This run uses the IHP SG13G2 PDK with a modified .lib file. The gates' delay, capacitance and power values were changed, so the results differ from those of the original IHP SG13G2. The other PDK files (.lef, .gds, wire RC) are unchanged.

`config.mk`:
```
export PLATFORM = ihp-sg13g2
export DESIGN_NAME = alu_seq_flat
export DESIGN_NICKNAME = d
export VERILOG_FILES = /design/src/rtl/alu_seq_if.sv /design/src/rtl/alu_seq.sv /design/src/flat_wrapper.sv
export SDC_FILE = /design/constraint.sdc
export NUM_CORES = 1
export LEC_CHECK = 0
export BUFFER_PORTS_ARGS = -buffer_cell sg13g2_buf_2
export CAP_MARGIN = 5
export CORE_AREA = 18 18 253 256
export CTS_CLUSTER_SIZE = 5
export DETAILED_ROUTE_END_ITERATION = 12
export DIE_AREA = 0 0 271 274
export LIB_FILES = /design/modified/sg13g2_stdcell_typ_1p20V_25C.lib
export PLACE_DENSITY = 0.83
export SLEW_MARGIN = 20
export SYNTH_ARGS = -nofsm -noshare
export SYNTH_HDL_FRONTEND = slang
export SYNTH_SLANG_ARGS = --single-unit
```
`constraint.sdc`:
```
create_clock -name clk -period 3.1 [get_ports clk]
set_input_delay 0.31 -clock clk [delete_from_list [all_inputs] [get_ports clk]]
set_output_delay 0.31 -clock clk [all_outputs]
set_load 0.02 [all_outputs]
```
`src/rtl/alu_seq_if.sv`:
```
// Request/response bundle for alu_seq: a valid/ready request carrying op and
// operands, and a valid/ready response carrying results and flags.
interface alu_seq_if #(
    parameter int WIDTH = 32
);
    logic             in_valid;
    logic             in_ready;
    logic [3:0]       op;
    logic [WIDTH-1:0] a;
    logic [WIDTH-1:0] b;
    logic             out_valid;
    logic             out_ready;
    logic [WIDTH-1:0] result;
    logic [WIDTH-1:0] result_hi;
    logic             cf;
    logic             zf;
    logic             nf;
    logic             vf;

    modport master (
        output in_valid, op, a, b, out_ready,
        input  in_ready, out_valid, result, result_hi, cf, zf, nf, vf
    );

    modport slave (
        input  in_valid, op, a, b, out_ready,
        output in_ready, out_valid, result, result_hi, cf, zf, nf, vf
    );
endinterface

```
`src/rtl/alu_seq.sv`:
```
// Sequential ALU: single-cycle arithmetic/logic/shift ops plus an iterative
// shift-add multiplier, with registered result, high product half and flags.
module alu_seq #(
    parameter int WIDTH = 32
) (
    input  logic     clk,
    input  logic     rst_n,
    alu_seq_if.slave bus
);
    localparam int            CW       = $clog2(WIDTH);
    localparam logic [CW-1:0] CNT_LAST = CW'(WIDTH - 1);
    localparam logic [CW-1:0] CNT_ONE  = {{(CW-1){1'b0}}, 1'b1};

    localparam logic [3:0] OP_ADD = 4'b0000;
    localparam logic [3:0] OP_ADC = 4'b0001;
    localparam logic [3:0] OP_SUB = 4'b0010;
    localparam logic [3:0] OP_SBB = 4'b0011;
    localparam logic [3:0] OP_AND = 4'b0100;
    localparam logic [3:0] OP_OR  = 4'b0101;
    localparam logic [3:0] OP_XOR = 4'b0110;
    localparam logic [3:0] OP_NOT = 4'b0111;
    localparam logic [3:0] OP_MUL = 4'b1000;
    localparam logic [3:0] OP_SHL = 4'b1001;

    typedef enum logic [1:0] {
        ST_IDLE = 2'b00,
        ST_MUL  = 2'b01,
        ST_DONE = 2'b10
    } state_t;

    state_t               state_q, state_d;
    logic [CW-1:0]        cnt_q, cnt_d;
    logic [WIDTH-1:0]     mcand_q, mcand_d;
    logic [2*WIDTH-1:0]   acc_q, acc_d;
    logic [WIDTH-1:0]     result_q, result_d;
    logic [WIDTH-1:0]     result_hi_q, result_hi_d;
    logic                 cf_q, cf_d;
    logic                 zf_q, zf_d;
    logic                 nf_q, nf_d;
    logic                 vf_q, vf_d;
    logic                 in_ready_q, in_ready_d;
    logic                 out_valid_q, out_valid_d;

    logic                 carry_in_s;
    logic [WIDTH:0]       sum_s;
    logic [WIDTH:0]       diff_s;
    logic [WIDTH:0]       shl_s;
    logic [WIDTH:0]       mul_sum_s;
    logic [2*WIDTH-1:0]   mul_next_s;
    logic [WIDTH-1:0]     alu_res_s;
    logic                 alu_cf_s;
    logic                 alu_vf_s;

    // ADC/SBB fold in the carry left by the previous completed op.
    assign carry_in_s = ((bus.op == OP_ADC) || (bus.op == OP_SBB)) ? cf_q : 1'b0;
    assign sum_s      = {1'b0, bus.a} + {1'b0, bus.b} + {{WIDTH{1'b0}}, carry_in_s};
    assign diff_s     = {1'b0, bus.a} - {1'b0, bus.b} - {{WIDTH{1'b0}}, carry_in_s};
    // Bit WIDTH of the widened shift is the last bit pushed out of the word.
    assign shl_s      = {1'b0, bus.a} << bus.b[CW-1:0];

    // Multiplier keeps {partial product high half, remaining multiplier bits}.
    assign mul_sum_s  = {1'b0, acc_q[2*WIDTH-1:WIDTH]}
                      + (acc_q[0] ? {1'b0, mcand_q} : {(WIDTH+1){1'b0}});
    assign mul_next_s = {mul_sum_s, acc_q[WIDTH-1:1]};

    // Single-cycle datapath result and carry/overflow for the presented op.
    always_comb begin
        alu_res_s = {WIDTH{1'b0}};
        alu_cf_s  = cf_q;
        alu_vf_s  = 1'b0;
        case (bus.op)
            OP_ADD, OP_ADC: begin
                alu_res_s = sum_s[WIDTH-1:0];
                alu_cf_s  = sum_s[WIDTH];
                alu_vf_s  = (bus.a[WIDTH-1] == bus.b[WIDTH-1])
                         && (sum_s[WIDTH-1] != bus.a[WIDTH-1]);
            end
            OP_SUB, OP_SBB: begin
                alu_res_s = diff_s[WIDTH-1:0];
                alu_cf_s  = diff_s[WIDTH];
                alu_vf_s  = (bus.a[WIDTH-1] != bus.b[WIDTH-1])
                         && (diff_s[WIDTH-1] != bus.a[WIDTH-1]);
            end
            OP_AND: alu_res_s = bus.a & bus.b;
            OP_OR:  alu_res_s = bus.a | bus.b;
            OP_XOR: alu_res_s = bus.a ^ bus.b;
            OP_NOT: alu_res_s = ~bus.a;
            OP_SHL: begin
                alu_res_s = shl_s[WIDTH-1:0];
                alu_cf_s  = shl_s[WIDTH];
            end
            default: begin
                alu_res_s = {WIDTH{1'b0}};
                alu_cf_s  = cf_q;
            end
        endcase
    end

    // Control FSM: next state, multiplier stepping and result/flag capture.
    always_comb begin
        state_d     = state_q;
        cnt_d       = cnt_q;
        mcand_d     = mcand_q;
        acc_d       = acc_q;
        result_d    = result_q;
        result_hi_d = result_hi_q;
        cf_d        = cf_q;
        zf_d        = zf_q;
        nf_d        = nf_q;
        vf_d        = vf_q;
        case (state_q)
            ST_IDLE: begin
                if (bus.in_valid) begin
                    if (bus.op == OP_MUL) begin
                        state_d = ST_MUL;
                        cnt_d   = {CW{1'b0}};
                        mcand_d = bus.a;
                        acc_d   = {{WIDTH{1'b0}}, bus.b};
                    end else begin
                        state_d     = ST_DONE;
                        result_d    = alu_res_s;
                        result_hi_d = {WIDTH{1'b0}};
                        cf_d        = alu_cf_s;
                        zf_d        = (alu_res_s == {WIDTH{1'b0}});
                        nf_d        = alu_res_s[WIDTH-1];
                        vf_d        = alu_vf_s;
                    end
                end else begin
                    state_d = ST_IDLE;
                end
            end
            ST_MUL: begin
                acc_d = mul_next_s;
                cnt_d = cnt_q + CNT_ONE;
                if (cnt_q == CNT_LAST) begin
                    state_d     = ST_DONE;
                    result_d    = mul_next_s[WIDTH-1:0];
                    result_hi_d = mul_next_s[2*WIDTH-1:WIDTH];
                    cf_d        = (mul_next_s[2*WIDTH-1:WIDTH] != {WIDTH{1'b0}});
                    zf_d        = (mul_next_s == {(2*WIDTH){1'b0}});
                    nf_d        = mul_next_s[2*WIDTH-1];
                    vf_d        = 1'b0;
                end else begin
                    state_d = ST_MUL;
                end
            end
            ST_DONE: begin
                if (bus.out_ready) begin
                    state_d = ST_IDLE;
                end else begin
                    state_d = ST_DONE;
                end
            end
            default: state_d = ST_IDLE;
        endcase
        in_ready_d  = (state_d == ST_IDLE);
        out_valid_d = (state_d == ST_DONE);
    end

    // State and output registers; reset abandons any operation in flight.
    always_ff @(posedge clk or negedge rst_n) begin
        if (!rst_n) begin
            state_q     <= ST_IDLE;
            cnt_q       <= {CW{1'b0}};
            mcand_q     <= {WIDTH{1'b0}};
            acc_q       <= {(2*WIDTH){1'b0}};
            result_q    <= {WIDTH{1'b0}};
            result_hi_q <= {WIDTH{1'b0}};
            cf_q        <= 1'b0;
            zf_q        <= 1'b0;
            nf_q        <= 1'b0;
            vf_q        <= 1'b0;
            in_ready_q  <= 1'b1;
            out_valid_q <= 1'b0;
        end else begin
            state_q     <= state_d;
            cnt_q       <= cnt_d;
            mcand_q     <= mcand_d;
            acc_q       <= acc_d;
            result_q    <= result_d;
            result_hi_q <= result_hi_d;
            cf_q        <= cf_d;
            zf_q        <= zf_d;
            nf_q        <= nf_d;
            vf_q        <= vf_d;
            in_ready_q  <= in_ready_d;
            out_valid_q <= out_valid_d;
        end
    end

    assign bus.in_ready  = in_ready_q;
    assign bus.out_valid = out_valid_q;
    assign bus.result    = result_q;
    assign bus.result_hi = result_hi_q;
    assign bus.cf        = cf_q;
    assign bus.zf        = zf_q;
    assign bus.nf        = nf_q;
    assign bus.vf        = vf_q;
endmodule

```
`src/flat_wrapper.sv`:
```
// flat-port wrapper written by rule: the top's interface ports become plain ports
module alu_seq_flat 
#(
    parameter int WIDTH = 32
)
  (clk, rst_n, bus_in_valid, bus_op, bus_a, bus_b, bus_out_ready, bus_in_ready, bus_out_valid, bus_result, bus_result_hi, bus_cf, bus_zf, bus_nf, bus_vf);
  alu_seq_if #(.WIDTH(WIDTH)) bus_i ();
  input  logic clk;
  input  logic rst_n;
  input wire logic [$bits(bus_i.in_valid)-1:0] bus_in_valid;
  input wire logic [$bits(bus_i.op)-1:0] bus_op;
  input wire logic [$bits(bus_i.a)-1:0] bus_a;
  input wire logic [$bits(bus_i.b)-1:0] bus_b;
  input wire logic [$bits(bus_i.out_ready)-1:0] bus_out_ready;
  output wire logic [$bits(bus_i.in_ready)-1:0] bus_in_ready;
  output wire logic [$bits(bus_i.out_valid)-1:0] bus_out_valid;
  output wire logic [$bits(bus_i.result)-1:0] bus_result;
  output wire logic [$bits(bus_i.result_hi)-1:0] bus_result_hi;
  output wire logic [$bits(bus_i.cf)-1:0] bus_cf;
  output wire logic [$bits(bus_i.zf)-1:0] bus_zf;
  output wire logic [$bits(bus_i.nf)-1:0] bus_nf;
  output wire logic [$bits(bus_i.vf)-1:0] bus_vf;
  assign bus_i.in_valid = bus_in_valid;
  assign bus_i.op = bus_op;
  assign bus_i.a = bus_a;
  assign bus_i.b = bus_b;
  assign bus_i.out_ready = bus_out_ready;
  assign bus_in_ready = bus_i.in_ready;
  assign bus_out_valid = bus_i.out_valid;
  assign bus_result = bus_i.result;
  assign bus_result_hi = bus_i.result_hi;
  assign bus_cf = bus_i.cf;
  assign bus_zf = bus_i.zf;
  assign bus_nf = bus_i.nf;
  assign bus_vf = bus_i.vf;
  alu_seq #(.WIDTH(WIDTH)) u_core (.clk(clk), .rst_n(rst_n), .bus(bus_i));
endmodule
```
`ihp-sg13g2_excerpts/config.mk`:
```
# From ihp-sg13g2/config.mk (excerpt)
# A value set with ?= is a default, which the design's own settings replace.
export DONT_USE_CELLS += \
sg13g2_lgcp_1 \
sg13g2_sighold \
sg13g2_slgcp_1 \
sg13g2_dfrbp_2
export MIN_ROUTING_LAYER    ?= Metal2
export MAX_ROUTING_LAYER    ?= Metal5
```
`ihp-sg13g2_excerpts/tech.lef`:
```
# From ihp-sg13g2/lef/sg13g2_tech.lef (excerpt)
LAYER Metal1
  TYPE ROUTING ;
  DIRECTION HORIZONTAL ;
  PITCH 0.42 ;
  WIDTH 0.16 ;
END Metal1
LAYER Metal2
  TYPE ROUTING ;
  DIRECTION VERTICAL ;
  PITCH 0.48 ;
  WIDTH 0.20 ;
END Metal2
LAYER Metal3
  TYPE ROUTING ;
  DIRECTION HORIZONTAL ;
  PITCH 0.42 ;
  WIDTH 0.20 ;
END Metal3
LAYER Metal4
  TYPE ROUTING ;
  DIRECTION VERTICAL ;
  PITCH 0.48 ;
  WIDTH 0.20 ;
END Metal4
LAYER Metal5
  TYPE ROUTING ;
  DIRECTION HORIZONTAL ;
  PITCH 0.42 ;
  WIDTH 0.20 ;
END Metal5
# From ihp-sg13g2/lef/sg13g2_stdcell.lef (excerpt)
SITE CoreSite
  CLASS CORE ;
  SIZE 0.48 BY 3.78 ;
END CoreSite
```
`ihp-sg13g2_excerpts/setRC.tcl`:
```
# From ihp-sg13g2/setRC.tcl (excerpt)
# kohm/um and pF/um, for estimates until the routed wires are extracted.
set_layer_rc -layer Metal2 -resistance 2.53519E-03 -capacitance 1.69121E-04
set_layer_rc -layer Metal3 -resistance 1.54329E-03 -capacitance 1.82832E-04
set_layer_rc -layer Metal4 -resistance 6.31424E-04 -capacitance 1.66454E-04
set_layer_rc -layer Metal5 -resistance 6.84051E-04 -capacitance 8.57431E-05
set_wire_rc -signal -resistance 2.07259E-03 -capacitance 1.73072E-04
set_wire_rc -clock -resistance 2.48603E-03 -capacitance 1.44812E-04
```
`ihp-sg13g2_excerpts/modified/cells.lib`:
```
/* modified .lib (not the original values) */
/* An excerpt, not the whole library; the values are the modified ones that the flow read. It holds,
   for a selection of cell families, the type with the most total area after synthesis of run 1. It
   also covers part of the worst setup path after layout of run 1. Some of that path's arcs have
   their delay table, with only the index points near the path's slews and loads. Where several
   tables fit an arc's edges, the slowest sets its delay; tables that set no delay on this path are
   left out. Further tables are examples, with their first few index points only. Other cells,
   attributes and tables are omitted. */
/* /design/modified/sg13g2_stdcell_typ_1p20V_25C.lib (modified) */
library (sg13g2_stdcell_typ_1p20V_25C) {
  delay_model : table_lookup;
  capacitive_load_unit (1,pf);
  leakage_power_unit : "1pW";
  time_unit : "1ns";
  voltage_unit : "1V";
  input_threshold_pct_fall : 50;
  input_threshold_pct_rise : 50;
  nom_voltage : 1.2;
  output_threshold_pct_fall : 50;
  output_threshold_pct_rise : 50;
  slew_lower_threshold_pct_fall : 20;
  slew_lower_threshold_pct_rise : 20;
  slew_upper_threshold_pct_fall : 80;
  slew_upper_threshold_pct_rise : 80;
  power_lut_template (POWER_7x7ds1) {
    variable_1 : input_transition_time;
    variable_2 : total_output_net_capacitance;
  }
  lu_table_template (TIMING_DELAY_7x7ds1) {
    variable_1 : input_net_transition;
    variable_2 : total_output_net_capacitance;
  }
  power_lut_template (passive_POWER_7x1ds1) {
    variable_1 : input_transition_time;
  }
  cell (sg13g2_a21oi_1) {
    area : 9.072;
    cell_leakage_power : 88.1473;
    pin (Y) {
      direction : "output";
      function : "!((A1*A2)+B1)";
    }
    pin (A1) {
      direction : "input";
      capacitance : 0.00370712;
    }
    pin (A2) {
      direction : "input";
      capacitance : 0.00375087;
    }
    pin (B1) {
      direction : "input";
      capacitance : 0.0035403;
    }
  }
  cell (sg13g2_a22oi_1) {
    area : 10.8486;
    pin (Y) {
      direction : "output";
      function : "!((A1*A2)+(B1*B2))";
      timing () {
        related_pin : "A2";
        timing_sense : negative_unate;
        timing_type : combinational;
        when : "(A1 * B1)";
        cell_fall (TIMING_DELAY_7x7ds1) {
          index_1 ("0.0186, 0.0966, 0.174, 0.3294");
          index_2 ("0.0234, 0.039");
          values ( \
            "0.118982, 0.172271", \
            "0.149968, 0.203591", \
            "0.177076, 0.23266", \
            "0.221904, 0.283838" \
          );
        }
      }
    }
    pin (A1) {
      direction : "input";
      capacitance : 0.00381744;
    }
    pin (A2) {
      direction : "input";
      capacitance : 0.0038077;
    }
    pin (B1) {
      direction : "input";
      capacitance : 0.00373658;
    }
    pin (B2) {
      direction : "input";
      capacitance : 0.00370893;
    }
  }
  cell (sg13g2_and2_1) {
    area : 9.072;
    cell_leakage_power : 194.03;
    pin (X) {
      direction : "output";
      function : "(A*B)";
    }
    pin (A) {
      direction : "input";
      capacitance : 0.00272054;
    }
    pin (B) {
      direction : "input";
      capacitance : 0.00271365;
    }
  }
  cell (sg13g2_and3_1) {
    area : 12.7008;
    pin (X) {
      direction : "output";
      function : "(A*B*C)";
      timing () {
        related_pin : "C";
        timing_sense : positive_unate;
        timing_type : combinational;
        cell_rise (TIMING_DELAY_7x7ds1) {
          index_1 ("0.0186, 0.0966, 0.174");
          index_2 ("0.001, 0.0234");
          values ( \
            "0.111203, 0.19259", \
            "0.14256, 0.224652", \
            "0.165001, 0.248668" \
          );
        }
      }
    }
    pin (A) {
      direction : "input";
      capacitance : 0.00271322;
    }
    pin (B) {
      direction : "input";
      capacitance : 0.00269042;
    }
    pin (C) {
      direction : "input";
      capacitance : 0.00269905;
    }
  }
  cell (sg13g2_buf_1) {
    area : 7.2576;
    cell_leakage_power : 98.1821;
    pin (X) {
      direction : "output";
      function : "A";
      timing () {
        related_pin : "A";
        timing_sense : positive_unate;
        timing_type : combinational;
        cell_rise (TIMING_DELAY_7x7ds1) {
          index_1 ("0.0966, 0.174");
          index_2 ("0.001, 0.0234, 0.039");
          values ( \
            "0.0696984, 0.125352, 0.162015", \
            "0.0871819, 0.143454, 0.180048" \
          );
        }
      }
      internal_power () {
        related_pin : "A";
        rise_power (POWER_7x7ds1) {
          index_1 ("0.0186, 0.0966");
          index_2 ("0.001, 0.0234");
          values ( \
            "0.00325722, 0.00349092", \
            "0.00310254, 0.00329409" \
          );
        }
      }
    }
    pin (A) {
      direction : "input";
      capacitance : 0.00187861;
    }
  }
  cell (sg13g2_dfrbpq_1) {
    area : 48.9888;
    cell_leakage_power : 530.937;
    pin (Q) {
      direction : "output";
      function : "IQ";
      timing () {
        related_pin : "CLK";
        timing_sense : non_unate;
        timing_type : rising_edge;
        cell_rise (TIMING_DELAY_7x7ds1) {
          index_1 ("0.0186, 0.0966, 0.174");
          index_2 ("0.0234, 0.039");
          values ( \
            "0.252574, 0.301954", \
            "0.29606, 0.345573", \
            "0.325185, 0.374685" \
          );
        }
      }
    }
    pin (CLK) {
      direction : "input";
      capacitance : 0.00285277;
      internal_power () {
        rise_power (passive_POWER_7x1ds1) {
          index_1 ("0.0186, 0.0966");
          values ( \
            "0.00607574, 0.00586328" \
          );
        }
      }
    }
    pin (D) {
      direction : "input";
      capacitance : 0.00146221;
    }
    pin (RESET_B) {
      direction : "input";
      capacitance : 0.00523926;
    }
    ff (IQ,IQN) {
      clear : "RESET_B'";
      clocked_on : "CLK";
      next_state : "D";
    }
  }
  cell (sg13g2_inv_1) {
    area : 5.4432;
    cell_leakage_power : 55.4428;
    pin (Y) {
      direction : "output";
      function : "!(A)";
      timing () {
        related_pin : "A";
        timing_sense : negative_unate;
        timing_type : combinational;
        cell_rise (TIMING_DELAY_7x7ds1) {
          index_1 ("0.0186, 0.0966");
          index_2 ("0.001, 0.0234");
          values ( \
            "0.0146009, 0.0602768", \
            "0.0282817, 0.0904391" \
          );
        }
      }
    }
    pin (A) {
      direction : "input";
      capacitance : 0.00361299;
    }
  }
  cell (sg13g2_mux2_1) {
    area : 18.144;
    cell_leakage_power : 216.778;
    pin (X) {
      direction : "output";
      function : "(!S*A0)+(S*A1)";
      timing () {
        related_pin : "A0";
        timing_sense : positive_unate;
        timing_type : combinational;
        cell_rise (TIMING_DELAY_7x7ds1) {
          index_1 ("0.0186, 0.0966, 0.174");
          index_2 ("0.001, 0.0234, 0.039");
          values ( \
            "0.068431, 0.1296, 0.168049", \
            "0.0991918, 0.160649, 0.199182", \
            "0.120124, 0.182355, 0.221012" \
          );
        }
      }
    }
    pin (A0) {
      direction : "input";
      capacitance : 0.00294738;
    }
    pin (A1) {
      direction : "input";
      capacitance : 0.00305769;
    }
    pin (S) {
      direction : "input";
      capacitance : 0.00535333;
    }
  }
  cell (sg13g2_nand2_1) {
    area : 7.2576;
    cell_leakage_power : 72.3086;
    pin (Y) {
      direction : "output";
      function : "!(A*B)";
    }
    pin (A) {
      direction : "input";
      capacitance : 0.00317452;
    }
    pin (B) {
      direction : "input";
      capacitance : 0.00327593;
    }
  }
  cell (sg13g2_nand4_1) {
    area : 10.8864;
    pin (Y) {
      direction : "output";
      function : "!(A*B*C*D)";
      timing () {
        related_pin : "D";
        timing_sense : negative_unate;
        timing_type : combinational;
        cell_fall (TIMING_DELAY_7x7ds1) {
          index_1 ("0.0186, 0.0966");
          index_2 ("0.001, 0.0234");
          values ( \
            "0.0613877, 0.193059", \
            "0.0805076, 0.214589" \
          );
        }
      }
    }
    pin (A) {
      direction : "input";
      capacitance : 0.00315813;
    }
    pin (B) {
      direction : "input";
      capacitance : 0.00331137;
    }
    pin (C) {
      direction : "input";
      capacitance : 0.00333198;
    }
    pin (D) {
      direction : "input";
      capacitance : 0.00329927;
    }
  }
  cell (sg13g2_nor2_1) {
    area : 7.2576;
    cell_leakage_power : 87.8989;
    pin (Y) {
      direction : "output";
      function : "!(A+B)";
      timing () {
        related_pin : "A";
        timing_sense : negative_unate;
        timing_type : combinational;
        cell_fall (TIMING_DELAY_7x7ds1) {
          index_1 ("0.0966, 0.174, 0.3294, 0.6408");
          index_2 ("0.001, 0.0234");
          values ( \
            "0.0555516, 0.133107", \
            "0.0718339, 0.171337", \
            "0.0936261, 0.229014", \
            "0.12304, 0.31383" \
          );
        }
      }
    }
    pin (A) {
      direction : "input";
      capacitance : 0.00252376;
    }
    pin (B) {
      direction : "input";
      capacitance : 0.00242282;
    }
  }
  cell (sg13g2_o21ai_1) {
    area : 9.072;
    cell_leakage_power : 148.169;
    pin (Y) {
      direction : "output";
      function : "!((A1+A2)*B1)";
      timing () {
        related_pin : "A2";
        timing_sense : negative_unate;
        timing_type : combinational;
        cell_rise (TIMING_DELAY_7x7ds1) {
          index_1 ("0.0966, 0.174, 0.3294");
          index_2 ("0.001, 0.0234");
          values ( \
            "0.0703179, 0.201594", \
            "0.0868336, 0.229436", \
            "0.110661, 0.281194" \
          );
        }
      }
      internal_power () {
        related_pin : "B1";
        rise_power (POWER_7x7ds1) {
          index_1 ("0.0186, 0.0966");
          index_2 ("0.001, 0.0234");
          values ( \
            "0.00141543, 0.00184466", \
            "0.00128725, 0.0016474" \
          );
        }
      }
    }
    pin (A1) {
      direction : "input";
      capacitance : 0.00370871;
    }
    pin (A2) {
      direction : "input";
      capacitance : 0.00367466;
    }
    pin (B1) {
      direction : "input";
      capacitance : 0.00353059;
    }
  }
  cell (sg13g2_or2_1) {
    area : 9.072;
    cell_leakage_power : 166.598;
    pin (X) {
      direction : "output";
      function : "(A+B)";
      timing () {
        related_pin : "A";
        timing_sense : positive_unate;
        timing_type : combinational;
        cell_rise (TIMING_DELAY_7x7ds1) {
          index_1 ("0.0186, 0.0966, 0.174");
          index_2 ("0.001, 0.0234");
          values ( \
            "0.037202, 0.0807451", \
            "0.0617301, 0.105618", \
            "0.077548, 0.12201" \
          );
        }
      }
    }
    pin (A) {
      direction : "input";
      capacitance : 0.00266625;
    }
    pin (B) {
      direction : "input";
      capacitance : 0.00248089;
    }
  }
  cell (sg13g2_xnor2_1) {
    area : 14.5152;
    cell_leakage_power : 157.761;
    pin (Y) {
      direction : "output";
      function : "!(A^B)";
      timing () {
        related_pin : "A";
        timing_sense : non_unate;
        timing_type : combinational;
        cell_rise (TIMING_DELAY_7x7ds1) {
          index_1 ("0.0186, 0.0966, 0.174");
          index_2 ("0.001, 0.0234, 0.039, 0.0648");
          values ( \
            "0.0527642, 0.180823, 0.268057, 0.412359", \
            "0.0794797, 0.212026, 0.299613, 0.444005", \
            "0.0960758, 0.238976, 0.32732, 0.471768" \
          );
        }
      }
    }
    pin (A) {
      direction : "input";
      capacitance : 0.00607153;
    }
    pin (B) {
      direction : "input";
      capacitance : 0.00549537;
    }
  }
}
```
(results with the modified .lib)
Use of the excerpt's cells after synthesis of run 1:

Instances and area
* dfrbpq_1: count 172, area 8426.1 µm²
* o21ai_1: count 378, area 3429.2 µm²
* buf_1: count 302, area 2191.8 µm²
* a21oi_1: count 232, area 2104.7 µm²
* nand2_1: count 276, area 2003.1 µm²
* mux2_1: count 106, area 1923.3 µm²
* xnor2_1: count 103, area 1495.1 µm²
* nor2_1: count 189, area 1371.7 µm²
* a22oi_1: count 85, area 922.1 µm²
* and2_1: count 97, area 880.0 µm²
* inv_1: count 108, area 587.9 µm²
* or2_1: count 64, area 580.6 µm²
* nand4_1: count 36, area 391.9 µm²
* and3_1: count 27, area 342.9 µm²
* types not in the excerpt (27): count 673, area 8215.6 µm²
* all cells: count 2848, area 34865.9 µm²

Cell delays on the worst setup path of the routed design of run 1:

With extracted wires. A load is pins plus wire; the timer also models wire resistance, so a delay can differ from the table's value at that load.

* path kind: register to register
* launch clock arrival: 0.2829 ns

Arcs
* dfrbpq_1: arc CLK->Q, edges rise->rise, input wire delay 0.0000 ns, input slew 0.0219 ns, fanout 6, load capacitance 0.0364 pF, arc delay 0.2952 ns, arrival at the output 0.5781 ns
* nor2_1: arc A->Y, edges rise->fall, input wire delay 0.0007 ns, input slew 0.1741 ns, fanout 1, load capacitance 0.0105 pF, arc delay 0.1140 ns, arrival at the output 0.6928 ns
* nor2_2: arc B->Y, edges fall->rise, input wire delay 0.0001 ns, input slew 0.0759 ns, fanout 2, load capacitance 0.0094 pF, arc delay 0.0816 ns, arrival at the output 0.7745 ns
* and3_1: arc C->X, edges rise->rise, input wire delay 0.0000 ns, input slew 0.0686 ns, fanout 2, load capacitance 0.0090 pF, arc delay 0.1603 ns, arrival at the output 0.9348 ns
* and4_1: arc D->X, edges rise->rise, input wire delay 0.0001 ns, input slew 0.0591 ns, fanout 4, load capacitance 0.0196 pF, arc delay 0.2409 ns, arrival at the output 1.1758 ns
* a22oi_1: arc A2->Y, edges rise->fall, input wire delay 0.0003 ns, input slew 0.1108 ns, fanout 5, load capacitance 0.0262 pF, arc delay 0.1644 ns, arrival at the output 1.3404 ns
* o21ai_1: arc A2->Y, edges fall->rise, input wire delay 0.0003 ns, input slew 0.1446 ns, fanout 2, load capacitance 0.0103 pF, arc delay 0.1377 ns, arrival at the output 1.4785 ns
* buf_1: arc A->X, edges rise->rise, input wire delay 0.0002 ns, input slew 0.1161 ns, fanout 3, load capacitance 0.0147 pF, arc delay 0.1080 ns, arrival at the output 1.5867 ns
* xnor2_1: arc A->Y, edges rise->rise, input wire delay 0.0002 ns, input slew 0.0582 ns, fanout 3, load capacitance 0.0252 pF, arc delay 0.2066 ns, arrival at the output 1.7935 ns
* nand4_1: arc C->Y, edges rise->fall, input wire delay 0.0003 ns, input slew 0.2232 ns, fanout 1, load capacitance 0.0046 pF, arc delay 0.1208 ns, arrival at the output 1.9146 ns
* nor4_1: arc D->Y, edges fall->rise, input wire delay 0.0000 ns, input slew 0.0827 ns, fanout 1, load capacitance 0.0047 pF, arc delay 0.1471 ns, arrival at the output 2.0618 ns
* nand4_1: arc C->Y, edges rise->fall, input wire delay 0.0000 ns, input slew 0.1575 ns, fanout 1, load capacitance 0.0054 pF, arc delay 0.1152 ns, arrival at the output 2.1770 ns
* nor4_1: arc D->Y, edges fall->rise, input wire delay 0.0001 ns, input slew 0.0850 ns, fanout 1, load capacitance 0.0098 pF, arc delay 0.2142 ns, arrival at the output 2.3912 ns
* nand4_1: arc C->Y, edges rise->fall, input wire delay 0.0002 ns, input slew 0.2429 ns, fanout 1, load capacitance 0.0159 pF, arc delay 0.1974 ns, arrival at the output 2.5889 ns
* nor4_2: arc C->Y, edges fall->rise, input wire delay 0.0004 ns, input slew 0.1623 ns, fanout 1, load capacitance 0.0041 pF, arc delay 0.1597 ns, arrival at the output 2.7490 ns
* buf_2: arc A->X, edges rise->rise, input wire delay 0.0000 ns, input slew 0.1189 ns, fanout 2, load capacitance 0.0205 pF, arc delay 0.1097 ns, arrival at the output 2.8587 ns
* nand4_1: arc D->Y, edges rise->fall, input wire delay 0.0006 ns, input slew 0.0456 ns, fanout 1, load capacitance 0.0064 pF, arc delay 0.0998 ns, arrival at the output 2.9591 ns
* a21o_1: arc A2->X, edges fall->fall, input wire delay 0.0001 ns, input slew 0.0923 ns, fanout 1, load capacitance 0.0030 pF, arc delay 0.1128 ns, arrival at the output 3.0720 ns

* arrival time: 3.0720 ns
* data required time: 3.2542 ns
* slack: 0.1822 ns

(results with the modified .lib)
==> run metrics, run 1 <==
status=finished, violations left; failing checks=fanout limit; drt pass-1 iters=5; max-fanout violation count=1; Setup Total Neg Slack=0 ns; # clock sinks=172; Placed Area=34,640 sq um; Placeable Area=55,010 sq um; Worst Hold End=u_core.bus.out_valid; HP Class=primary input to register; number of synthesis warnings=1; I/O Buffers=141; r2r endpoint=u_core.bus.cf; Post-Syn Nets=2,920; max-cap violations=0; first-pass GRT wire length=136,900 um; #FFs+latches synth=172; Worst Setup Start Kind=register; slowest cell on the critical path=dfrbpq_1; Detail Route Antenna Nets=0; drt via density=7.379; Via Count=21,929; Crit Path Max Fanout=6; all-layer global routing usage=15.21%; root buffer cell=buf_8; Metal4 WL=10,800 um; vias in the first global route=20,038; syn_area_per_cell=12.24 sq um; Die Y=274 um; TritonCTS clock tree=done; ys flop type=dfrbpq_1; placed cells=2,906; Area Overhead vs Synth=4.272%; crit-path cells=nor2_1 -> nor2_2 -> and3_1 -> and4_1 -> a22oi_1 -> o21ai_1 -> buf_1 -> xnor2_1 -> nand4_1 -> nor4_1 -> nand4_1 -> nor4_1 -> nand4_1 -> nor4_2 -> buf_2 -> nand4_1 -> a21o_1; Buf/Inv on CP=2; initial antenna violation count=0; power density over the cells=206.1 nW/um^2; worst hold start=bus_out_ready; worst r2r src=u_core.mcand_q[5]; worst-case reg-to-reg path depth=17; Tapcells=0; critical path's most frequent cell=nand4_1; sequential share of the synthesized area=24.17%; DRC viols=0; Syn Inst Count=2,848; final RePlAce weighted congestion=0.6314; WL Metal2=40,040 um; Initial Util=63.39%; CTS buffer count=49; DR WL Metal3=38,290 um; peak supply drop=3.353 mV; cts hold-fix bufs=0; Routed WL=89,420 um; Layout Skew=0.01364 ns; delay-heaviest family, CP=simple AND/OR/NAND/NOR gates; Setup-failing EPs final=0; Worst Path Arrival=3.07 ns; leakage power=1690 nW; Max Used Layer=Metal5; Die Wd=271 um; Final Cycle Share=94.12%; worst-margin pin slew=0.5934 ns; Slew headroom=76.33%; row count=62; Final Max Tran Viols=0; fmax=0.3427 GHz; RSZ-0062 raised after global routing=false; crit path capture type=register; Hold Violations, Final=0; Initial DRC Count=2,301; global route overflow=0; pin count of the biggest net entering global routing=17; fin area=36,360 sq um; Netlist Area Pre-Place=34,870 sq um; Top-Level Pins=142; CTS Buffer Depth=3; Reg clk slew, reported paths=0.03 ns; nets=3,034; DP Wirelength=72,540 um; Clock Latency Late Sink=0.29 ns; wire per inst=30.09 um; post-synth cell types=41; crit path kind=register to register; Worst Hold Depth=2; diode count=0; final worst setup slack=0.1822 ns; Finished Layout Cells=2,972; die area=74,250 sq um; R2R setup slack=0.18 ns; share of cells above drive strength 1=7.873%; WP data required=3.25 ns; Place WS=0.1715 ns; CTS H-tree depth=5; Critical Path Max Stage Delay=0.30 ns; Period minus WS final=2.918 ns
-- cell usage after synthesis, types with 85 or more instances --
cell | number | area [sq um]
o21ai_1 | 378 | 3429
a22oi_1 | 85 | 922.1
and2_1 | 97 | 880.0
inv_1 | 108 | 587.9
xnor2_1 | 103 | 1495
nand2_1 | 276 | 2003
mux2_1 | 106 | 1923
a21oi_1 | 232 | 2105
dfrbpq_1 | 172 | 8426
nand3_1 | 97 | 880.0
nor2_1 | 189 | 1372
buf_1 | 302 | 2192
a221oi_1 | 85 | 1234
-- state kept, by name, summed over array words and instances (netlist names) --
signal,flops
u_core.state_q,1
u_core.bus.in_ready,1
u_core.bus.result,32
u_core.acc_q,64
u_core.cnt_q,5
u_core.bus.zf,1
u_core.mcand_q,32
u_core.bus.result_hi,32
u_core.bus.cf,1
u_core.bus.nf,1
u_core.bus.vf,1
u_core.bus.out_valid,1
-- layout make-up --
cell class | count | area (sq um)
Sequential cell | 172 | 8428
Clock buffer | 61 | 1678
Multi-Input combinational cell | 2175 | 22080
Fill cell | 2896 | 18650
Inverter | 109 | 598.8
Timing Repair Buffer | 455 | 3571
-- report_power, final --
group	internal, mW	total (mW)	switching, mW
logic	0.774	3.08	2.30
registers	2.19	2.74	0.543
clock network	0.949	1.68	0.731
total	3.91	7.49	3.58
-- cell families after synthesis --
group / count (synthesis) / share of synthesized area [%]
AO/OA/AOI/OAI: 840 / 24.25
XOR/XNOR: 151 / 6.286
flip-flops: 172 / 24.17
AND/OR/NAND/NOR: 1075 / 27.06
multiplexers: 109 / 5.740
buffers and inverters: 501 / 12.51
-- metal layers --
metal   up-vias  global-route usage (%)
Metal1    10145                       -
Metal2    10108                   36.84
Metal3     1628                   23.28
Metal4       48                   2.159
Metal5        -                 0.04181
-- worst max-delay path by stage --
stage | from | end | slack (ns) | depth (start not counted)
floorplan | bus_b[4] | u_core.bus.zf | 0.74 | 21
global placement | bus_a[4] | u_core.bus.zf | 0.31 | 17
detailed placement | u_core.acc_q[36] | u_core.bus.cf | 0.17 | 15
CTS | u_core.acc_q[37] | u_core.bus.cf | 0.15 | 15
global route | u_core.mcand_q[5] | u_core.bus.cf | 0.06 | 17
finish | u_core.mcand_q[5] | u_core.bus.cf | 0.18 | 17
-- layout by cell type (no fill, tap or decap), types with 31 or more instances in the layout --
master | synthesis | final
buf_8 | 14 | 33
mux2_1 | 106 | 106
and2_1 | 97 | 97
buf_2 | 43 | 148
xnor2_1 | 103 | 103
nor4_1 | 31 | 31
nor2b_1 | 66 | 66
inv_1 | 108 | 108
nand2b_1 | 57 | 57
or2_1 | 64 | 64
buf_1 | 302 | 307
nor3_1 | 75 | 75
xor2_1 | 48 | 48
a221oi_1 | 85 | 85
nand4_1 | 36 | 36
nand2_1 | 276 | 276
a21o_1 | 59 | 59
nand3_1 | 97 | 97
nor2_1 | 189 | 189
dfrbpq_1 | 172 | 171
a21oi_1 | 232 | 232
a22oi_1 | 85 | 85
o21ai_1 | 378 | 378
-- stage by stage --
step	hold slack, ns	utilization, %	total power [mW]
2_1_floorplan	0.2826	-	4.940
3_3_place_gp	0.2832	62.97	5.525
3_5_place_dp	0.2865	62.97	5.681
4_1_cts	0.1710	66.02	7.394
5_1_grt	0.1803	66.10	7.964
6_report	0.1948	66.10	7.492
-- timing repair --
item | 4_1_cts | 5_1_grt
endpoints found under the setup margin | 0 | 2
resized for setup | 0 | 1
setup buffers | 0 | 5
Power figures use the tool's default switching activity.
==> run 2: changes to the inputs <==
--- a/config.mk
+++ b/config.mk
@@ -12,7 +12,7 @@
 export DETAILED_ROUTE_END_ITERATION = 12
 export DIE_AREA = 0 0 271 274
 export LIB_FILES = /design/modified/sg13g2_stdcell_typ_1p20V_25C.lib
-export PLACE_DENSITY = 0.83
+export PLACE_DENSITY_LB_ADDON = 0.05
 export SLEW_MARGIN = 20
 export SYNTH_ARGS = -nofsm -noshare
 export SYNTH_HDL_FRONTEND = slang
(results with the modified .lib)
==> run metrics, run 2 (synthesized netlist as in run 1, its figures left out) <==
fin area=36,340 sq um (was 36,360 sq um); Levels on crit path=15 (was 17); most common cell after layout, fill and taps aside=o21ai_1 (unchanged); setup bufs post-CTS=0 (unchanged); Final Cycle Share=93.72% (was 94.12%); worst-margin pin slew=0.5611 ns (was 0.5934 ns); row count=62 (unchanged); Worst Path Arrival=3.06 ns (was 3.07 ns); Setup Total Neg Slack=0 ns (unchanged); Metal4 WL=7573 um (was 10,800 um); I/O Buffers=141 (unchanged); crit path kind=register to register (unchanged); drt pass-1 iters=5 (unchanged); crit-path cells=buf_1 -> and3_1 -> and4_1 -> a22oi_1 -> o21ai_1 -> buf_1 -> o21ai_1 -> a21oi_1 -> o21ai_1 -> xnor2_1 -> nor4_1 -> nand4_1 -> nor4_2 -> nand4_1 -> a21o_1 (was nor2_1 -> nor2_2 -> and3_1 -> and4_1 -> a22oi_1 -> o21ai_1 -> buf_1 -> xnor2_1 -> nand4_1 -> nor4_1 -> nand4_1 -> nor4_1 -> nand4_1 -> nor4_2 -> buf_2 -> nand4_1 -> a21o_1); Worst Setup Start Kind=register (unchanged); Hold Violations, Final=0 (unchanged); cts hold-fix bufs=0 (unchanged); final worst setup slack=0.1948 ns (was 0.1822 ns); worst-case reg-to-reg path depth=15 (was 17); final RePlAce weighted congestion=0.5574 (was 0.6314); crit path capture type=register (unchanged); die area=74,250 sq um (unchanged); first-pass GRT wire length=133,500 um (was 136,900 um); CTS Buffer Depth=3 (unchanged); global route overflow=0 (unchanged); r2r endpoint=u_core.bus.cf (unchanged); slowest cell on the critical path=dfrbpq_1 (unchanged); Period minus WS final=2.905 ns (was 2.918 ns); RSZ-0062 raised after global routing=false (unchanged); wire per inst=29.47 um (was 30.09 um); Initial DRC Count=1,667 (was 2,301); Detail Route Antenna Nets=0 (unchanged); Die Y=274 um (unchanged); HP Class=primary input to register (unchanged); drt via density=7.086 (was 7.379); post-CTS resize count=0 (unchanged); Setup-failing EPs final=0 (unchanged); delay-heaviest family, CP=simple AND/OR/NAND/NOR gates (unchanged); Slew headroom=77.62% (was 76.33%); max reg flops=64 (unchanged); CTS H-tree depth=5 (unchanged); Crit Path Max Fanout=8 (was 6); Buf/Inv on CP=2 (unchanged); Worst Setup SP=u_core.acc_q[0] (was u_core.mcand_q[5]); share of cells above drive strength 1=7.778% (was 7.873%); WL Metal2=42,150 um (was 40,040 um); status=finished, violations left (unchanged); Area Overhead vs Synth=4.215% (was 4.272%); DP Wirelength=72,190 um (was 72,540 um); R2R setup slack=0.19 ns (was 0.18 ns); critical path's most frequent cell=o21ai_1 (was nand4_1); root buffer cell=buf_8 (unchanged); Multi-input gate area=22,080 sq um (unchanged); all-layer global routing usage=14.95% (was 15.21%); DR WL Metal3=37,740 um (was 38,290 um); Initial Util=63.39% (unchanged); Placed Area=34,660 sq um (was 34,640 sq um); worst r2r src=u_core.acc_q[0] (was u_core.mcand_q[5]); peak supply drop=4.833 mV (was 3.353 mV); failing checks=fanout limit (unchanged); Placeable Area=55,010 sq um (unchanged); pin count of the biggest net entering global routing=17 (unchanged); Layout Skew=0.008510 ns (was 0.01364 ns); Routed WL=87,530 um (was 89,420 um); max-cap violations=0 (unchanged); Top-Level Pins=142 (unchanged); diode count=0 (unchanged); CP endpoint=u_core.bus.cf (unchanged); Worst Hold Depth=2 (unchanged); DRC viols=0 (unchanged); initial antenna violation count=0 (unchanged); Via Count=21,046 (was 21,929); fmax=0.3442 GHz (was 0.3427 GHz); power density over the cells=203.7 nW/um^2 (was 206.1 nW/um^2); Filler Cells Inserted=2,986 (was 2,896); Register Area=8426 sq um (was 8428 sq um); nets=3,032 (was 3,034); commonest non-fill, non-tap cells in the layout=378 x o21ai_1, 307 x buf_1, 276 x nand2_1 (unchanged); leakage power=1662 nW (was 1690 nW); WP data required=3.25 ns (about the same); Biggest register=u_core.acc_q (unchanged); Tapcells=0 (unchanged); CTS buffer count=49 (unchanged); Clock Latency Late Sink=0.29 ns (about the same); Critical Path Max Stage Delay=0.31 ns (was 0.30 ns); # clock sinks=172 (unchanged); Die Wd=271 um (unchanged); final hold slack=0.1712 ns (was 0.1948 ns); Place WS=0.2829 ns (was 0.1715 ns); Final Max Tran Viols=0 (unchanged); TritonCTS clock tree=done (unchanged); max-fanout violation count=1 (unchanged); vias in the first global route=19,277 (was 20,038); Reg clk slew, reported paths=0.03 ns (about the same)
run 2: how the worst min path moves through the flow:
stage                                         from                        to
after floorplan                   u_core.acc_q[27]          u_core.acc_q[27]
after global placement    u_core.bus.result_hi[15]  u_core.bus.result_hi[15]
after detailed placement  u_core.bus.result_hi[15]  u_core.bus.result_hi[15]
after CTS                            bus_out_ready      u_core.bus.out_valid
after global routing                 bus_out_ready      u_core.bus.out_valid
final                                bus_out_ready      u_core.bus.out_valid
run 2: where the power goes:
group	internal (mW)	switching [mW]
Clock	0.948	0.705
Sequential	2.19	0.543
Combinational	0.771	2.24
Total	3.91	3.49
run 2: worst register-to-register path, stage delays in order, from the launching register on:
cell      delay [ns]
dfrbpq_1        0.31
buf_1           0.17
and3_1          0.18
and4_1          0.25
a22oi_1         0.16
o21ai_1         0.18
buf_1           0.17
o21ai_1         0.12
a21oi_1         0.12
o21ai_1         0.08
xnor2_1         0.14
nor4_1          0.28
nand4_1         0.15
nor4_2          0.23
nand4_1         0.12
a21o_1          0.11
run 2: stage by stage:
step	instances	total power, mW	utilization (%)
2_1_floorplan	2848	4.940	-
3_3_place_gp	2909	5.556	63.01
3_5_place_dp	2909	5.671	63.01
4_1_cts	2970	7.352	66.06
5_1_grt	2970	7.925	66.06
6_report	2970	7.402	66.06
run 2: cell type report:
| type | instances | share of cell area (%) |
|---|---|---|
| Timing Repair Buffer | 453 | 9.776 |
| Clock buffer | 61 | 4.619 |
| Sequential cell | 172 | 23.19 |
| Inverter | 109 | 1.648 |
| Multi-Input combinational cell | 2175 | 60.77 |
run 2: per-layer routing:
layer   share of wire [%]  global-route usage, %
Metal2                 48                  37.02
Metal3                 43                  23.00
Metal4                8.7                  1.170
Metal5              0.079                      0
==> run 3: changes to the inputs <==
==> constraint.sdc (replaced) <==
create_clock -name clk -period 3.32 [get_ports clk]
set_input_delay 0.332 -clock clk [delete_from_list [all_inputs] [get_ports clk]]
set_output_delay 0.332 -clock clk [all_outputs]
set_load 0.02 [all_outputs]
(results with the modified .lib)
==> run metrics, run 3 (synthesized netlist as in run 1, its figures left out) <==
GR Util Metal3=23.65% (was 23.00%); initial antenna violation count=0 (unchanged); Final Max Tran Viols=0 (unchanged); # clock sinks=172 (unchanged); fmax=0.3331 GHz (was 0.3442 GHz); CTS buffer count=49 (unchanged); peak supply drop=4.113 mV (was 4.833 mV); worst-margin pin slew=0.7538 ns (was 0.5611 ns); I/O Buffers=141 (unchanged); Pwr Total=6.927 mW (was 7.402 mW); all-layer global routing usage=15.29% (was 14.95%); Place WS=0.3917 ns (was 0.2829 ns); Setup Total Neg Slack=0 ns (unchanged); status=finished, violations left (unchanged); Die Wd=271 um (unchanged); delay-heaviest family, CP=simple AND/OR/NAND/NOR gates (unchanged); die area=74,250 sq um (unchanged); Final Cycle Share=90.43% (was 93.72%); diode count=0 (unchanged); crit path capture type=register (unchanged); Detail Route Antenna Nets=0 (unchanged); Biggest register=u_core.acc_q (unchanged); CTS H-tree depth=5 (unchanged); most common cell after layout, fill and taps aside=o21ai_1 (unchanged); TritonCTS clock tree=done (unchanged); Clock Latency Late Sink=0.28 ns (was 0.29 ns); Worst Path Arrival=3.15 ns (was 3.06 ns); Placeable Area=55,010 sq um (unchanged); vias in the first global route=19,838 (was 19,277); Top-Level Pins=142 (unchanged); commonest non-fill, non-tap cells in the layout=378 x o21ai_1, 304 x buf_1, 276 x nand2_1 (was 378 x o21ai_1, 307 x buf_1, 276 x nand2_1); row count=62 (unchanged); max reg flops=64 (unchanged); CTS Buffer Depth=3 (unchanged); placed cells=2,902 (was 2,909); Die Y=274 um (unchanged); HP Class=primary input to register (unchanged); critical path's most frequent cell=o21ai_1 (unchanged); first-pass GRT wire length=136,600 um (was 133,500 um); Period minus WS final=3.002 ns (was 2.905 ns); DRC viols=0 (unchanged); share of cells above drive strength 1=7.661% (was 7.778%); Layout Skew=0.004936 ns (was 0.008510 ns); final RePlAce weighted congestion=0.5956 (was 0.5574); DP Wirelength=72,880 um (was 72,190 um); worst-case reg-to-reg path depth=16 (was 15); failing checks=fanout limit (unchanged); Setup-failing EPs final=0 (unchanged); Slew headroom=69.94% (was 77.62%); Hold Violations, Final=0 (unchanged); max-cap violations=0 (unchanged); power density over the cells=190.9 nW/um^2 (was 203.7 nW/um^2); global route overflow=0 (unchanged); Buf/Inv on CP=1 (was 2); slowest cell on the critical path=dfrbpq_1 (unchanged); Filler Cells Inserted=2,954 (was 2,986); post-CTS resize count=0 (unchanged); Global Route Metal4 Usage=1.540% (was 1.170%); cts hold-fix bufs=0 (unchanged); nets=3,025 (was 3,032); WP data required=3.47 ns (was 3.25 ns); GRT busiest layer=Metal2 (unchanged); Worst Hold Depth=2 (unchanged); RSZ-0062 raised after global routing=false (unchanged); pin count of the biggest net entering global routing=17 (unchanged); crit path kind=register to register (unchanged); Levels on crit path=16 (was 15); Tapcells=0 (unchanged); max-fanout violation count=1 (unchanged); Worst Setup Start Kind=register (unchanged); Routed WL=88,910 um (was 87,530 um); drt pass-1 iters=5 (unchanged); setup bufs post-CTS=0 (unchanged); Crit Path Max Fanout=6 (was 8); Metal2 usage=37.31% (was 37.02%); wire per inst=30.01 um (was 29.47 um); Area Overhead vs Synth=4.048% (was 4.215%); crit-path cells=nor2_2 -> nor2_2 -> and3_1 -> and4_1 -> a22oi_1 -> o21ai_1 -> buf_1 -> o21ai_1 -> a21oi_1 -> o21ai_1 -> xnor2_1 -> nor4_1 -> nand4_1 -> nor4_2 -> nand4_1 -> a21o_1 (was buf_1 -> and3_1 -> and4_1 -> a22oi_1 -> o21ai_1 -> buf_1 -> o21ai_1 -> a21oi_1 -> o21ai_1 -> xnor2_1 -> nor4_1 -> nand4_1 -> nor4_2 -> nand4_1 -> a21o_1); Finished Layout Cells=2,963 (was 2,970); Critical Path Max Stage Delay=0.29 ns (was 0.31 ns); Initial DRC Count=1,805 (was 1,667); Reg clk slew, reported paths=0.02 ns (was 0.03 ns); leakage power=1681 nW (was 1662 nW); Via Count=21,206 (was 21,046); Initial Util=63.39% (unchanged); final worst setup slack=0.3178 ns (was 0.1948 ns); drt via density=7.157 (was 7.086); root buffer cell=buf_8 (unchanged)
## run 3: power breakdown
group	internal [mW]	switching [mW]
sequential	2.05	0.502
clock	0.886	0.667
combinational	0.718	2.11
total	3.65	3.28
## run 3: cell type report
cell class / instances / area (sq um) / share of cell area, %
multi-input combinational: 2175 / 22080 / 60.87
sequential: 172 / 8426 / 23.22
timing repair buffer: 446 / 3495 / 9.632
clock buffer: 61 / 1678 / 4.626
inverter: 109 / 598.8 / 1.650
## run 3: layer usage
metal   up-vias  wire length [um]
Metal2     9777             41540
Metal5        -               257
Metal4       34              8550
Metal1    10136                 -
Metal3     1259             38570
## run 3: metrics by stage
stage / instance area (sq um) / hold slack (ns) / util [%]
floorplan: 34870 / 0.2826 / -
global placement: 34600 / 0.2827 / 62.90
detailed placement: 34600 / 0.2872 / 62.90
CTS: 36280 / 0.1774 / 65.95
global route: 36280 / 0.1689 / 65.95
finish: 36280 / 0.1943 / 65.95
## run 3: path summary, 6_finish.rpt
kind	slack, ns	endpoint	startpoint
min in group asynchronous	0.28	u_core.acc_q[37]	rst_n
max in group asynchronous	2.23	u_core.bus.result[22]	rst_n
hold / removal	0.19	u_core.bus.out_valid	bus_out_ready
setup reg to reg	0.32	u_core.bus.cf	u_core.mcand_q[6]
hold reg to reg	0.29	u_core.bus.result_hi[27]	u_core.bus.result_hi[27]
setup / recovery	0.32	u_core.bus.cf	u_core.mcand_q[6]
## run 3: worst reg2reg max path: stages, from the launching register on
cell	delay, ns
dfrbpq_1	0.29
nor2_2	0.09
nor2_2	0.09
and3_1	0.16
and4_1	0.26
a22oi_1	0.18
o21ai_1	0.23
buf_1	0.16
o21ai_1	0.11
a21oi_1	0.15
o21ai_1	0.09
xnor2_1	0.13
nor4_1	0.27
nand4_1	0.15
nor4_2	0.27
nand4_1	0.13
a21o_1	0.11
